The PDK used here is IHP SG13G2 with a modified .lib file: the timing, capacitance and power values were changed, while the .lef, .gds and wire RC files are unchanged. All results below are for the modified .lib, and differ from what the original PDK gives.

`config.mk`:
```
export PLATFORM = ihp-sg13g2
export DESIGN_NAME = adc_frame_collector_flat
export DESIGN_NICKNAME = d
export VERILOG_FILES = /design/src/rtl/shazam_pkg.sv /design/src/rtl/adc_frame_collector_if.sv /design/src/rtl/frame_ram.sv /design/src/rtl/adc_frame_collector.sv /design/src/flat_wrapper.sv
export SDC_FILE = /design/constraint.sdc
export NUM_CORES = 2
export LEC_CHECK = 0
export ABC_AREA = 1
export ABC_CLOCK_PERIOD_IN_PS = 3010
export BUFFER_PORTS_ARGS = -buffer_cell sg13g2_buf_4
export CORE_MARGIN = 25
export CORE_UTILIZATION = 48
export DETAILED_ROUTE_END_ITERATION = 10
export LIB_FILES = /design/modified/sg13g2_stdcell_typ_1p20V_25C.lib
export PLACE_DENSITY = 0.73
export SETUP_SLACK_MARGIN = 0.05
export SLEW_MARGIN = 5
export SYNTH_ARGS = -nofsm -noshare
export SYNTH_HDL_FRONTEND = slang
export SYNTH_SLANG_ARGS = --single-unit
```
`constraint.sdc`:
```
create_clock -name clk -period 3.01 [get_ports clk]
set_input_delay 0.301 -clock clk [delete_from_list [all_inputs] [get_ports clk]]
set_output_delay 0.301 -clock clk [all_outputs]
set_load 0.01 [all_outputs]
```
`src/rtl/shazam_pkg.sv`:
```
// Shared constants and types for the ADC capture path.
// ADC sample width, mid-scale code, default frame length, overrun counter width, collector states.
package shazam_pkg;

    localparam int ADC_W             = 12;
    localparam logic [ADC_W-1:0] ADC_MIDSCALE = 12'h800;
    localparam int FRAME_LEN_DEFAULT = 256;
    localparam int OVERRUN_W         = 16;

    typedef enum logic [1:0] {
        IDLE    = 2'd0,
        CAPTURE = 2'd1,
        DRAIN   = 2'd2
    } state_e;

endpackage

```
`src/rtl/adc_frame_collector_if.sv`:
```
// Sample-in strobe bus plus frame-out valid/ready/last stream.
// master = the surroundings (sampler + consumer); slave = the collector.
interface adc_frame_collector_if #(
    parameter int DATA_W = shazam_pkg::ADC_W
);
    logic [DATA_W-1:0] adc_data;
    logic              adc_data_valid;
    logic [DATA_W-1:0] out_data;
    logic              out_valid;
    logic              out_ready;
    logic              out_last;

    modport master (
        output adc_data, adc_data_valid, out_ready,
        input  out_data, out_valid, out_last
    );

    modport slave (
        input  adc_data, adc_data_valid, out_ready,
        output out_data, out_valid, out_last
    );
endinterface

```
`src/rtl/frame_ram.sv`:
```
// Simple dual-port frame buffer: one write port, one registered read port.
// Read data appears one cycle after the address; no reset on the array so block RAM is inferred.
module frame_ram #(
    parameter int DATA_W = 12,
    parameter int ADDR_W = 8
) (
    input  logic              clk,
    input  logic              we,
    input  logic [ADDR_W-1:0] waddr,
    input  logic [DATA_W-1:0] wdata,
    input  logic [ADDR_W-1:0] raddr,
    output logic [DATA_W-1:0] rdata
);
    logic [DATA_W-1:0] mem [0:(1<<ADDR_W)-1];

    always_ff @(posedge clk) begin
        if (we) begin
            mem[waddr] <= wdata;
        end
        rdata <= mem[raddr];
    end
endmodule

```
`src/rtl/adc_frame_collector.sv`:
```
// Captures FRAME_LEN offset-binary ADC samples as two's complement, then streams them out with last.
// Input never stalls: samples seen while draining are dropped and counted. ADC_FRAME_DECIM2_EN averages input pairs.
module adc_frame_collector
    import shazam_pkg::*;
#(
    parameter int DATA_W    = ADC_W,
    parameter int FRAME_LEN = FRAME_LEN_DEFAULT,
    parameter int ADDR_W    = $clog2(FRAME_LEN)
) (
    input  logic                 clk,
    input  logic                 reset,
    input  logic                 start,
    adc_frame_collector_if.slave bus,
    output logic                 busy,
    output logic                 frame_done,
    output logic [OVERRUN_W-1:0] overrun_cnt
);
    localparam logic [1:0] S_IDLE    = IDLE;
    localparam logic [1:0] S_CAPTURE = CAPTURE;
    localparam logic [1:0] S_DRAIN   = DRAIN;
    localparam logic [ADDR_W-1:0] LAST_IDX = ADDR_W'(FRAME_LEN - 1);

    logic [1:0]        state;
    logic [ADDR_W-1:0] wr_ptr;
    logic [ADDR_W-1:0] rd_idx;
    logic [ADDR_W-1:0] rd_addr;
    logic              we;
    logic [DATA_W-1:0] cap_sample;
    logic [DATA_W-1:0] wr_dat;
    logic [DATA_W-1:0] rd_dat;
    logic              beat_acc;

    function automatic logic [DATA_W-1:0] ob_to_tc(input logic [DATA_W-1:0] s);
        return {~s[DATA_W-1], s[DATA_W-2:0]};
    endfunction

`ifdef ADC_FRAME_DECIM2_EN
    logic              pair_phase;
    logic [DATA_W-1:0] pair_first;
    logic [DATA_W:0]   pair_sum;

    assign pair_sum   = {1'b0, pair_first} + {1'b0, bus.adc_data};
    assign cap_sample = pair_sum[DATA_W:1];
    assign we         = (state == S_CAPTURE) && bus.adc_data_valid && pair_phase;

    // Phase is forced to 0 outside CAPTURE so every frame starts on a pair boundary.
    always_ff @(posedge clk or negedge reset) begin
        if (!reset) begin
            pair_phase <= 1'b0;
            pair_first <= '0;
        end else if (state != S_CAPTURE) begin
            pair_phase <= 1'b0;
        end else if (bus.adc_data_valid) begin
            pair_phase <= ~pair_phase;
            if (!pair_phase) begin
                pair_first <= bus.adc_data;
            end
        end
    end
`else
    assign cap_sample = bus.adc_data;
    assign we         = (state == S_CAPTURE) && bus.adc_data_valid;
`endif

    assign wr_dat = ob_to_tc(cap_sample);

    // Read address runs one beat ahead on acceptance, so the registered RAM output is
    // always the presented beat and holds still while the consumer stalls.
    assign beat_acc = bus.out_valid && bus.out_ready;
    assign rd_addr  = (state == S_DRAIN) ? rd_idx + ADDR_W'(beat_acc) : '0;

    frame_ram #(
        .DATA_W(DATA_W),
        .ADDR_W(ADDR_W)
    ) u_frame_ram (
        .clk  (clk),
        .we   (we),
        .waddr(wr_ptr),
        .wdata(wr_dat),
        .raddr(rd_addr),
        .rdata(rd_dat)
    );

    assign bus.out_valid = (state == S_DRAIN);
    assign bus.out_data  = bus.out_valid ? rd_dat : '0;
    assign bus.out_last  = bus.out_valid && (rd_idx == LAST_IDX);
    assign busy          = (state != S_IDLE);

    always_ff @(posedge clk or negedge reset) begin
        if (!reset) begin
            state       <= S_IDLE;
            wr_ptr      <= '0;
            rd_idx      <= '0;
            frame_done  <= 1'b0;
            overrun_cnt <= '0;
        end else begin
            frame_done <= 1'b0;
            case (state)
                S_IDLE: begin
                    if (start) begin
                        state  <= S_CAPTURE;
                        wr_ptr <= '0;
                    end
                end
                S_CAPTURE: begin
                    if (we) begin
                        wr_ptr <= wr_ptr + ADDR_W'(1);
                        if (wr_ptr == LAST_IDX) begin
                            state  <= S_DRAIN;
                            rd_idx <= '0;
                        end
                    end
                end
                S_DRAIN: begin
                    if (bus.adc_data_valid && (overrun_cnt != '1)) begin
                        overrun_cnt <= overrun_cnt + OVERRUN_W'(1);
                    end
                    if (beat_acc) begin
                        rd_idx <= rd_idx + ADDR_W'(1);
                        if (rd_idx == LAST_IDX) begin
                            state      <= S_IDLE;
                            frame_done <= 1'b1;
                        end
                    end
                end
                default: state <= S_IDLE;
            endcase
        end
    end
endmodule

```
`src/flat_wrapper.sv`:
```
// flat-port wrapper written by rule: the top's interface ports become plain ports
module adc_frame_collector_flat import shazam_pkg::*;
#(
    parameter int DATA_W    = ADC_W,
    parameter int FRAME_LEN = FRAME_LEN_DEFAULT,
    parameter int ADDR_W    = $clog2(FRAME_LEN)
)
  (clk, reset, start, busy, frame_done, overrun_cnt, bus_adc_data, bus_adc_data_valid, bus_out_ready, bus_out_data, bus_out_valid, bus_out_last);
  adc_frame_collector_if #(.DATA_W(DATA_W)) bus_i ();
  input  logic clk;
  input  logic reset;
  input  logic start;
  output logic busy;
  output logic frame_done;
  output logic [OVERRUN_W-1:0] overrun_cnt;
  input wire logic [$bits(bus_i.adc_data)-1:0] bus_adc_data;
  input wire logic [$bits(bus_i.adc_data_valid)-1:0] bus_adc_data_valid;
  input wire logic [$bits(bus_i.out_ready)-1:0] bus_out_ready;
  output wire logic [$bits(bus_i.out_data)-1:0] bus_out_data;
  output wire logic [$bits(bus_i.out_valid)-1:0] bus_out_valid;
  output wire logic [$bits(bus_i.out_last)-1:0] bus_out_last;
  assign bus_i.adc_data = bus_adc_data;
  assign bus_i.adc_data_valid = bus_adc_data_valid;
  assign bus_i.out_ready = bus_out_ready;
  assign bus_out_data = bus_i.out_data;
  assign bus_out_valid = bus_i.out_valid;
  assign bus_out_last = bus_i.out_last;
  adc_frame_collector #(.DATA_W(DATA_W), .FRAME_LEN(FRAME_LEN), .ADDR_W(ADDR_W)) u_core (.clk(clk), .reset(reset), .start(start), .bus(bus_i), .busy(busy), .frame_done(frame_done), .overrun_cnt(overrun_cnt));
endmodule
```
`ihp-sg13g2_excerpts/config.mk`:
```
# Excerpt of ihp-sg13g2/config.mk
# The design's config.mk overrides what is set with ?=.
export DONT_USE_CELLS += \
sg13g2_lgcp_1 \
sg13g2_sighold \
sg13g2_slgcp_1 \
sg13g2_dfrbp_2
export IO_PLACER_V ?= Metal2
export IO_PLACER_H ?= Metal3
export MIN_ROUTING_LAYER    ?= Metal2
export MAX_ROUTING_LAYER    ?= Metal5
```
`ihp-sg13g2_excerpts/tech.lef`:
```
# Excerpt of ihp-sg13g2/lef/sg13g2_tech.lef
LAYER Metal1
  TYPE ROUTING ;
  DIRECTION HORIZONTAL ;
  PITCH 0.42 ;
  WIDTH 0.16 ;
END Metal1
LAYER Metal2
  TYPE ROUTING ;
  DIRECTION VERTICAL ;
  PITCH 0.48 ;
  WIDTH 0.20 ;
END Metal2
LAYER Metal3
  TYPE ROUTING ;
  DIRECTION HORIZONTAL ;
  PITCH 0.42 ;
  WIDTH 0.20 ;
END Metal3
LAYER Metal4
  TYPE ROUTING ;
  DIRECTION VERTICAL ;
  PITCH 0.48 ;
  WIDTH 0.20 ;
END Metal4
LAYER Metal5
  TYPE ROUTING ;
  DIRECTION HORIZONTAL ;
  PITCH 0.42 ;
  WIDTH 0.20 ;
END Metal5
# Excerpt of ihp-sg13g2/lef/sg13g2_stdcell.lef
SITE CoreSite
  CLASS CORE ;
  SIZE 0.48 BY 3.78 ;
END CoreSite
```
`ihp-sg13g2_excerpts/setRC.tcl`:
```
# Excerpt of ihp-sg13g2/setRC.tcl
# kohm/um and pF/um, for estimates until the routed wires are extracted.
set_layer_rc -layer Metal2 -resistance 2.53519E-03 -capacitance 1.69121E-04
set_layer_rc -layer Metal3 -resistance 1.54329E-03 -capacitance 1.82832E-04
set_layer_rc -layer Metal4 -resistance 6.31424E-04 -capacitance 1.66454E-04
set_layer_rc -layer Metal5 -resistance 6.84051E-04 -capacitance 8.57431E-05
set_wire_rc -signal -resistance 2.07259E-03 -capacitance 1.73072E-04
set_wire_rc -clock -resistance 2.48603E-03 -capacitance 1.44812E-04
```
`ihp-sg13g2_excerpts/modified/cells.lib`:
```
/* Modified .lib (not the original IHP SG13G2 values) */
/* Excerpt of the modified library that the flow read. It holds, for a selection of cell families,
   the type with the most total area after synthesis. Some cells of the worst setup path after
   layout are included. Delay tables are given for some arcs of that path, cut to the rows and
   columns near its slews and loads. Further tables are examples, with their first few index points
   only. Other cells, attributes and tables are omitted. */
/* /design/modified/sg13g2_stdcell_typ_1p20V_25C.lib (modified) */
library (sg13g2_stdcell_typ_1p20V_25C) {
  delay_model : table_lookup;
  capacitive_load_unit (1,pf);
  leakage_power_unit : "1pW";
  time_unit : "1ns";
  voltage_unit : "1V";
  nom_voltage : 1.2;
  power_lut_template (POWER_7x7ds1) {
    variable_1 : input_transition_time;
    variable_2 : total_output_net_capacitance;
  }
  lu_table_template (TIMING_DELAY_7x7ds1) {
    variable_1 : input_net_transition;
    variable_2 : total_output_net_capacitance;
  }
  power_lut_template (passive_POWER_7x1ds1) {
    variable_1 : input_transition_time;
  }
  cell (sg13g2_a22oi_1) {
    area : 10.8486;
    cell_leakage_power : 91.6509;
    pin (Y) {
      direction : "output";
      function : "!((A1*A2)+(B1*B2))";
      max_capacitance : 0.3;
      timing () {
        related_pin : "A1";
        timing_sense : negative_unate;
        timing_type : combinational;
        cell_rise (TIMING_DELAY_7x7ds1) {
          index_1 ("0.0186, 0.0966");
          index_2 ("0.001, 0.0234");
          values ( \
            "0.0643496, 0.220804", \
            "0.0976133, 0.260439" \
          );
        }
      }
    }
    pin (A1) {
      direction : "input";
      capacitance : 0.00344501;
    }
    pin (A2) {
      direction : "input";
      capacitance : 0.00343622;
    }
    pin (B1) {
      direction : "input";
      capacitance : 0.00337204;
    }
    pin (B2) {
      direction : "input";
      capacitance : 0.00334708;
    }
  }
  cell (sg13g2_and3_1) {
    area : 12.7008;
    cell_leakage_power : 143.729;
    pin (X) {
      direction : "output";
      function : "(A*B*C)";
      max_capacitance : 0.3;
      timing () {
        related_pin : "A";
        timing_sense : positive_unate;
        timing_type : combinational;
        cell_rise (TIMING_DELAY_7x7ds1) {
          index_1 ("0.0186, 0.0966");
          index_2 ("0.001, 0.0234, 0.039");
          values ( \
            "0.0890014, 0.163853, 0.207376", \
            "0.120483, 0.19584, 0.239648" \
          );
        }
      }
    }
    pin (A) {
      direction : "input";
      capacitance : 0.00230751;
    }
    pin (B) {
      direction : "input";
      capacitance : 0.00228811;
    }
    pin (C) {
      direction : "input";
      capacitance : 0.00229546;
    }
  }
  cell (sg13g2_buf_16) {
    area : 45.36;
    cell_leakage_power : 1233;
    pin (X) {
      direction : "output";
      function : "A";
      max_capacitance : 4.8;
    }
    pin (A) {
      direction : "input";
      capacitance : 0.0182434;
    }
  }
  cell (sg13g2_buf_8) {
    area : 23.5872;
    pin (X) {
      direction : "output";
      function : "A";
      max_capacitance : 2.4;
      timing () {
        related_pin : "A";
        timing_sense : positive_unate;
        timing_type : combinational;
        cell_rise (TIMING_DELAY_7x7ds1) {
          index_1 ("0.0186, 0.0966, 0.174, 0.3294, 0.6408");
          index_2 ("0.001, 0.1872");
          values ( \
            "0.0419028, 0.0965332", \
            "0.0702589, 0.125771", \
            "0.088707, 0.145692", \
            "0.115383, 0.175715", \
            "0.152163, 0.219662" \
          );
        }
      }
    }
    pin (A) {
      direction : "input";
      capacitance : 0.00916538;
    }
  }
  cell (sg13g2_dfrbpq_1) {
    area : 48.9888;
    cell_leakage_power : 454.359;
    pin (Q) {
      direction : "output";
      function : "IQ";
      max_capacitance : 0.3;
      timing () {
        related_pin : "CLK";
        timing_sense : non_unate;
        timing_type : rising_edge;
        cell_rise (TIMING_DELAY_7x7ds1) {
          index_1 ("0.0186, 0.0966, 0.174");
          index_2 ("0.0234, 0.039");
          values ( \
            "0.192754, 0.230439", \
            "0.225941, 0.263727", \
            "0.248168, 0.285944" \
          );
        }
      }
    }
    pin (CLK) {
      direction : "input";
      capacitance : 0.00227114;
      internal_power () {
        rise_power (passive_POWER_7x1ds1) {
          index_1 ("0.0186, 0.0966");
          values ( \
            "0.0114887, 0.0110869" \
          );
        }
      }
    }
    pin (D) {
      direction : "input";
      capacitance : 0.00116409;
    }
    pin (RESET_B) {
      direction : "input";
      capacitance : 0.00417106;
    }
    ff (IQ,IQN) {
      clear : "RESET_B'";
      clocked_on : "CLK";
      next_state : "D";
    }
  }
  cell (sg13g2_inv_1) {
    area : 5.4432;
    cell_leakage_power : 34.0217;
    pin (Y) {
      direction : "output";
      function : "!(A)";
      max_capacitance : 0.3;
      timing () {
        related_pin : "A";
        timing_sense : negative_unate;
        timing_type : combinational;
        cell_rise (TIMING_DELAY_7x7ds1) {
          index_1 ("0.0186, 0.0966");
          index_2 ("0.001, 0.0234");
          values ( \
            "0.0133671, 0.055183", \
            "0.0258917, 0.0827964" \
          );
        }
      }
    }
    pin (A) {
      direction : "input";
      capacitance : 0.00266673;
    }
  }
  cell (sg13g2_nand2_1) {
    area : 7.2576;
    cell_leakage_power : 48.7474;
    pin (Y) {
      direction : "output";
      function : "!(A*B)";
      max_capacitance : 0.3;
      timing () {
        related_pin : "B";
        timing_sense : negative_unate;
        timing_type : combinational;
        cell_rise (TIMING_DELAY_7x7ds1) {
          index_1 ("0.0966, 0.174, 0.3294, 0.6408");
          index_2 ("0.001, 0.0234, 0.039");
          values ( \
            "0.0391775, 0.100105, 0.13351", \
            "0.0494534, 0.126075, 0.16309", \
            "0.0630389, 0.166763, 0.213002", \
            "0.079692, 0.226083, 0.288223" \
          );
        }
      }
      internal_power () {
        related_pin : "B";
        rise_power (POWER_7x7ds1) {
          index_1 ("0.0186, 0.0966");
          index_2 ("0.001, 0.0234, 0.039");
          values ( \
            "0.00189897, 0.0020426, 0.00201857", \
            "0.00175046, 0.00191008, 0.00191514" \
          );
        }
      }
    }
    pin (A) {
      direction : "input";
      capacitance : 0.00297251;
    }
    pin (B) {
      direction : "input";
      capacitance : 0.00306746;
    }
  }
  cell (sg13g2_nand2_2) {
    area : 10.8864;
    pin (Y) {
      direction : "output";
      function : "!(A*B)";
      max_capacitance : 0.6;
      timing () {
        related_pin : "A";
        timing_sense : negative_unate;
        timing_type : combinational;
        cell_rise (TIMING_DELAY_7x7ds1) {
          index_1 ("0.174, 0.3294, 0.6408");
          index_2 ("0.001, 0.0468");
          values ( \
            "0.0359428, 0.122222", \
            "0.0439919, 0.161512", \
            "0.052532, 0.218207" \
          );
        }
      }
    }
    pin (A) {
      direction : "input";
      capacitance : 0.00575937;
    }
    pin (B) {
      direction : "input";
      capacitance : 0.00588452;
    }
  }
  cell (sg13g2_nor2_1) {
    area : 7.2576;
    cell_leakage_power : 48.0956;
    pin (Y) {
      direction : "output";
      function : "!(A+B)";
      max_capacitance : 0.3;
      timing () {
        related_pin : "A";
        timing_sense : negative_unate;
        timing_type : combinational;
        cell_rise (TIMING_DELAY_7x7ds1) {
          index_1 ("0.0186, 0.0966");
          index_2 ("0.001, 0.0234");
          values ( \
            "0.0327194, 0.134875", \
            "0.0511763, 0.159151" \
          );
        }
      }
      timing () {
        related_pin : "B";
        timing_sense : negative_unate;
        timing_type : combinational;
        cell_fall (TIMING_DELAY_7x7ds1) {
          index_1 ("0.0186, 0.0966");
          index_2 ("0.001, 0.0234, 0.039");
          values ( \
            "0.0171122, 0.0575177, 0.0844046", \
            "0.0336933, 0.0934292, 0.122609" \
          );
        }
      }
    }
    pin (A) {
      direction : "input";
      capacitance : 0.00337515;
    }
    pin (B) {
      direction : "input";
      capacitance : 0.00324016;
    }
  }
  cell (sg13g2_o21ai_1) {
    area : 9.072;
    cell_leakage_power : 101.312;
    pin (Y) {
      direction : "output";
      function : "!((A1+A2)*B1)";
      max_capacitance : 0.3;
      timing () {
        related_pin : "A2";
        timing_sense : negative_unate;
        timing_type : combinational;
        cell_rise (TIMING_DELAY_7x7ds1) {
          index_1 ("0.0186, 0.0966");
          index_2 ("0.001, 0.0234");
          values ( \
            "0.0415235, 0.153618", \
            "0.0624072, 0.178914" \
          );
        }
      }
      internal_power () {
        related_pin : "B1";
        rise_power (POWER_7x7ds1) {
          index_1 ("0.0186, 0.0966");
          index_2 ("0.001, 0.0234");
          values ( \
            "0.00170888, 0.00222709", \
            "0.00155412, 0.00198893" \
          );
        }
      }
    }
    pin (A1) {
      direction : "input";
      capacitance : 0.00286582;
    }
    pin (A2) {
      direction : "input";
      capacitance : 0.00283951;
    }
    pin (B1) {
      direction : "input";
      capacitance : 0.00272819;
    }
  }
  cell (sg13g2_tiehi) {
    area : 7.2576;
    cell_leakage_power : 26.1297;
    pin (L_HI) {
      direction : "output";
      function : "1";
    }
  }
  cell (sg13g2_xnor2_1) {
    area : 14.5152;
    cell_leakage_power : 114.913;
    pin (Y) {
      direction : "output";
      function : "!(A^B)";
      max_capacitance : 0.3;
      timing () {
        related_pin : "A";
        timing_sense : non_unate;
        timing_type : combinational;
        cell_rise (TIMING_DELAY_7x7ds1) {
          index_1 ("0.0186, 0.0966");
          index_2 ("0.001, 0.0234");
          values ( \
            "0.0669072, 0.22929", \
            "0.100783, 0.268857" \
          );
        }
      }
    }
    pin (A) {
      direction : "input";
      capacitance : 0.00500339;
    }
    pin (B) {
      direction : "input";
      capacitance : 0.0045286;
    }
  }
}
```
(results with the modified .lib)
# The excerpt's cells in the synthesized netlist
synth_cells_by_type:
  columns: ["cell", "n", "total_area_um2"]
  rows:
  - ["dfrbpq_1", 3119, 152796.1]
  - ["o21ai_1", 3332, 30227.9]
  - ["nand2_1", 3752, 27230.5]
  - ["buf_16", 183, 8300.9]
  - ["buf_8", 261, 6156.3]
  - ["inv_1", 254, 1382.6]
  - ["nor2_1", 126, 914.5]
  - ["nand2_2", 21, 228.6]
  - ["xnor2_1", 11, 159.7]
  - ["a22oi_1", 4, 43.4]
  - ["and3_1", 1, 12.7]
  - ["tiehi", 1, 7.3]
  - ["types not in the excerpt (20)", 7040, 71394.8]
  - ["all cells", 18105, 298855.1]

# Slew, load and delay along the final worst setup path
# Extracted parasitics: loads include the wires, and delays are computed at the effective capacitance, not at the whole load.
layout_path_start:
  path_kind: "flip-flop to flip-flop"
  launch_clock_arrival_ns: 0.3480
layout_arcs:
  columns: ["cell", "pins", "edges", "input_wire_delay_ns", "in_slew_ns", "fanout", "load_cap_pF", "arc_delay_ns"]
  rows:
  - ["dfrbpq_1", "CLK -> Q", "rise -> rise", 0.0000, 0.0174, 5, 0.0252, 0.1964]
  - ["nand3_1", "B -> Y", "rise -> fall", 0.0003, 0.0941, 6, 0.0342, 0.2144]
  - ["nand2_1", "B -> Y", "fall -> rise", 0.0007, 0.2213, 1, 0.0039, 0.0645]
  - ["nor2_1", "B -> Y", "rise -> fall", 0.0000, 0.0481, 1, 0.0068, 0.0358]
  - ["nor2b_2", "A -> Y", "fall -> rise", 0.0000, 0.0258, 8, 0.1178, 0.2882]
  - ["buf_8", "A -> X", "rise -> rise", 0.0020, 0.3825, 8, 0.1851, 0.1739]
  - ["buf_8", "A -> X", "rise -> rise", 0.0178, 0.0930, 6, 0.0693, 0.0885]
  - ["buf_8", "A -> X", "rise -> rise", 0.0010, 0.0364, 7, 0.0643, 0.0666]
  - ["buf_1", "A -> X", "rise -> rise", 0.0016, 0.0332, 6, 0.0421, 0.1295]
  - ["buf_1", "A -> X", "rise -> rise", 0.0013, 0.1325, 8, 0.0400, 0.1540]
  - ["o21ai_1", "A2 -> Y", "rise -> fall", 0.0003, 0.1261, 1, 0.0051, 0.0626]
  - ["o21ai_1", "A2 -> Y", "fall -> rise", 0.0000, 0.0485, 1, 0.0103, 0.0968]
  - ["nor2_1", "B -> Y", "rise -> fall", 0.0002, 0.0955, 1, 0.0042, 0.0420]
  - ["nor2_1", "A -> Y", "fall -> rise", 0.0000, 0.0359, 1, 0.0218, 0.1326]
  - ["o21ai_1", "A2 -> Y", "rise -> fall", 0.0007, 0.1514, 1, 0.0280, 0.1480]
  - ["nand2b_1", "A_N -> Y", "fall -> fall", 0.0011, 0.1340, 1, 0.0092, 0.1049]
  - ["nand3_1", "A -> Y", "fall -> rise", 0.0002, 0.0549, 1, 0.0292, 0.0936]
  - ["nand3_1", "A -> Y", "rise -> fall", 0.0014, 0.1112, 1, 0.0605, 0.3313]
  - ["nand2_2", "A -> Y", "fall -> rise", 0.0057, 0.3816, 1, 0.0026, 0.0498]
layout_path_end:
  t_arrival_ns: 2.8558
  t_required_ns: 3.2473
  path_slack_ns: 0.3915

(results with the modified .lib)
==> flow_summary.toml <==
[status]
status = "finished with violations"
violations = "fanout limit"

[final_layout]
fillers = 33903
multi_input_area_um2 = 115000
drive_gt1_share_pct = 7.46
ff_latch_area_um2 = 153000
final_nets = 22322
area_delta_synth_final_pct = 11.9

[power]
p_switching_uw = 19600
switching_share_pct = 18.1
p_int_uw = 88500
combPwrFrac_pct = 8.7
p_leak_uw = 10.3
max-vdd-ir-drop_mv = 27.4
clockPowerShare_pct = 29.4
p_per_area_nw_per_um2 = 323
power_uw = 108000
p_seq_share_pct = 61.9

[synthesis]
yosys.cell_types.count = 32
ys_seq_elements = 3119
synth_top_area_share_pct = 51.1
synthCells = 18105
synthTopCellsByCount = "nand2_1 (3,752), o21ai_1 (3,332), dfrbpq_1 (3,119)"
synthFlopType = "dfrbpq_1"
synth-seq-area-share_pct = 51.1
avgSynthCellArea_um2 = 16.5
synthesis.area_um2 = 299000
yosysMostFrequentCell = "nand2_1"
yosysWarnings = 1
synth_area_leaders = "dfrbpq_1 (51%), o21ai_1 (10%), nand2_1 (9.1%)"
synth_top_area_cell = "dfrbpq_1"

[sta]
hold_viol = 0
drv_slew = 0
slew_headroom_pct = 53.8
worst_clock_skew_ns = 0.0239
finalSetupViolCount = 0
drv_fanout = 1
min_period_over_period_pct = 87.0
rsz0062_at_grt = "false"
finalSetupTns_ns = 0
finalCriticalPeriod_ns = 2.62
worst_slew_pin_slew_ns = 1.16
max_clock_freq_mhz = 382
hold_ws_ns = 0.196

[die]
core_um2 = 620000
die_area_um2 = 704000
die_w_um = 839
initial_utilization_pct = 48.2
rows = 208
ios = 49
nWellTaps = 0
die_h_um = 839

[detailed_routing]
drt_iter0_drc = 9764
vias_per_cell = 6.09
drt_first_pass_iters = 7
ant_nets = 0
drc_errors = 0
routed_wl_um = 679000
detail_route.wl_per_cell_um = 30.4
vias = 136068

[critical_path]
end_kind = "register"
reg2reg_from = "u_core.rd_idx[0]$_DFFE_PN0P_"
r2r_cells = 18
startpoint_type = "register"
critical-path-slowest-cell = "nand3_1"
cp_data_required_time_ns = 3.25
arrival_ns = 2.86
critical_path_class = "reg -> reg"
crit_chain = "nand3_1 > nand2_1 > nor2_1 > nor2b_2 > buf_8 > buf_8 > buf_8 > buf_1 > buf_1 > o21ai_1 > o21ai_1 > nor2_1 > nor2_1 > o21ai_1 > nand2b_1 > nand3_1 > nand3_1 > nand2_2"
ff2ff_setup_slack_ns = 0.39
cp_max_fo = 8
cpPeakStageDelay_ns = 0.33
r2r_end = "u_core.u_frame_ram.rdata[5]$_DFF_P_"

[hold_path]
min_path_type = "in -> reg"
min_from = "bus_adc_data_valid"
min_path_cells = 4
hold_end = "u_core.state[0]$_DFFE_PN0P_"

[clocking]
cts_setup_buffers = 0
cts-root-buf = "buf_16"
insertion_delay_ns = 0.35
clock_path_buffers = 4
cts_tree = "built"
cts-buffers-inserted = 464
htreeDepth = 6
cts_resized = 0
path_clk_slew_ns = 0.02
cts_sinks = 3119

[grt]
grt_antenna_before_repair = 8
top_usage_layer = "Metal2"
grt_usage_pct = 11.8
grt_pass1_vias = 131993
metal4_usage_pct = 0.872
metal3_usage_pct = 19.6
globalRouteOverflowTotal = 0
grt_use_metal2_pct = 27.5
grt_pass1_wl_um = 992000
grt_max_degree = 9

[placement]
globalplace.congestion = 0.547
hpwl_um = 522000
portBuffers = 48

[run]
maxCapViolCount = 0
[flip-flops by register name, summed over array words and instances (netlist names)]
| signal | cells |
|---|---|
| u_core.u_frame_ram.mem | 3072 |
| u_core.overrun_cnt | 16 |
| u_core.u_frame_ram.rdata | 12 |
| u_core.rd_idx | 8 |
| u_core.wr_ptr | 8 |
| u_core.state | 2 |
| u_core.frame_done | 1 |
[layer usage]
metal / vias to the layer above / wire length (µm)
Metal1: 67601 / -
Metal2: 63604 / 328000
Metal3: 4744 / 306000
Metal4: 119 / 42100
Metal5: - / 3290
[placed cells by master, fill, tap and decap left out, drive strengths merged]
cell type / n
and2: 1
buf: 3098
nor2: 140
a22oi: 4
nor3: 8
xnor2: 11
nand2b: 2353
tiehi: 3084
nand2: 3773
o21ai: 3332
dfrbpq: 3119
and3: 1
dlygate4sd3: 4
nor2b: 59
xor2: 1
inv: 264
nand3: 2879
a21o: 1
antennanp: 1
nand4: 2
nand3b: 216
a21oi: 5
[critical path: cells and delay by family (launching register included)]
| kind | cells | cell delay, ns |
|---|---|---|
| AO/OA/AOI/OAI | 3 | 0.31 |
| AND/OR/NAND/NOR | 10 | 1.34 |
| buffers and inverters | 5 | 0.61 |
| flip-flops | 1 | 0.20 |
[kinds of logic after synthesis]
| group | after synthesis | synth area share, % |
|---|---|---|
| AND/OR/NAND/NOR | 9432 | 28.2 |
| AO/OA/AOI/OAI | 3342 | 10.2 |
| flip-flops | 3119 | 51.1 |
| buffers and inverters | 2199 | 10.5 |
| XOR/XNOR | 12 | 0.0583 |
| other | 1 | 0.00243 |
[how the worst max path moves through the flow]
stage | to | slack [ns] | cells after the start | from
3_3_place_gp | u_core.u_frame_ram.rdata[5]$_DFF_P_ | 0.36 | 17 | bus_out_ready
6_report | u_core.u_frame_ram.rdata[5]$_DFF_P_ | 0.39 | 18 | u_core.rd_idx[0]$_DFFE_PN0P_
2_1_floorplan | u_core.u_frame_ram.rdata[3]$_DFF_P_ | 1.63 | 20 | bus_out_ready
4_1_cts | u_core.u_frame_ram.rdata[5]$_DFF_P_ | 0.34 | 17 | u_core.rd_idx[0]$_DFFE_PN0P_
5_1_grt | u_core.u_frame_ram.rdata[5]$_DFF_P_ | 0.16 | 17 | u_core.rd_idx[0]$_DFFE_PN0P_
3_5_place_dp | u_core.u_frame_ram.rdata[5]$_DFF_P_ | 0.31 | 18 | bus_out_ready
[cell type report]
class	instances	area share, %
flip-flops and latches	3119	45.7
inverters	263	0.436
diodes	1	0.00163
tie cells	3084	6.69
clock inverters	1	0.00217
multi-input cells	12786	34.3
clock buffers	515	6.97
repair buffers	2587	5.95
[power by group through the flow]
stage | registers [µW] | logic, µW | clock network (µW)
after floorplan | 66600 | 6530 | 0
after detailed placement | 67200 | 9190 | 0
final | 67000 | 9420 | 31800
after global routing | 67200 | 10400 | 33100
after global placement | 67200 | 8980 | 0
after CTS | 66900 | 9280 | 31600
[timing repair]
item	4_1_cts	5_1_grt
hold buffers	4	0
endpoints found under the hold margin	4	0
setup endpoints to repair	0	0
[stage by stage]
| step | cell area, µm² | worst slack [ns] | instances | utilization, % |
|---|---|---|---|---|
| finish | 335000 | 0.392 | 22356 | 54.0 |
| global route | 335000 | 0.164 | 22355 | 54.0 |
| CTS | 335000 | 0.339 | 22355 | 54.0 |
| detailed placement | 311000 | 0.306 | 21835 | 50.2 |
| global placement | 311000 | 0.358 | 21835 | 50.2 |
| floorplan | 321000 | 1.63 | 21188 | - |
(Power assumes the default switching activity.)
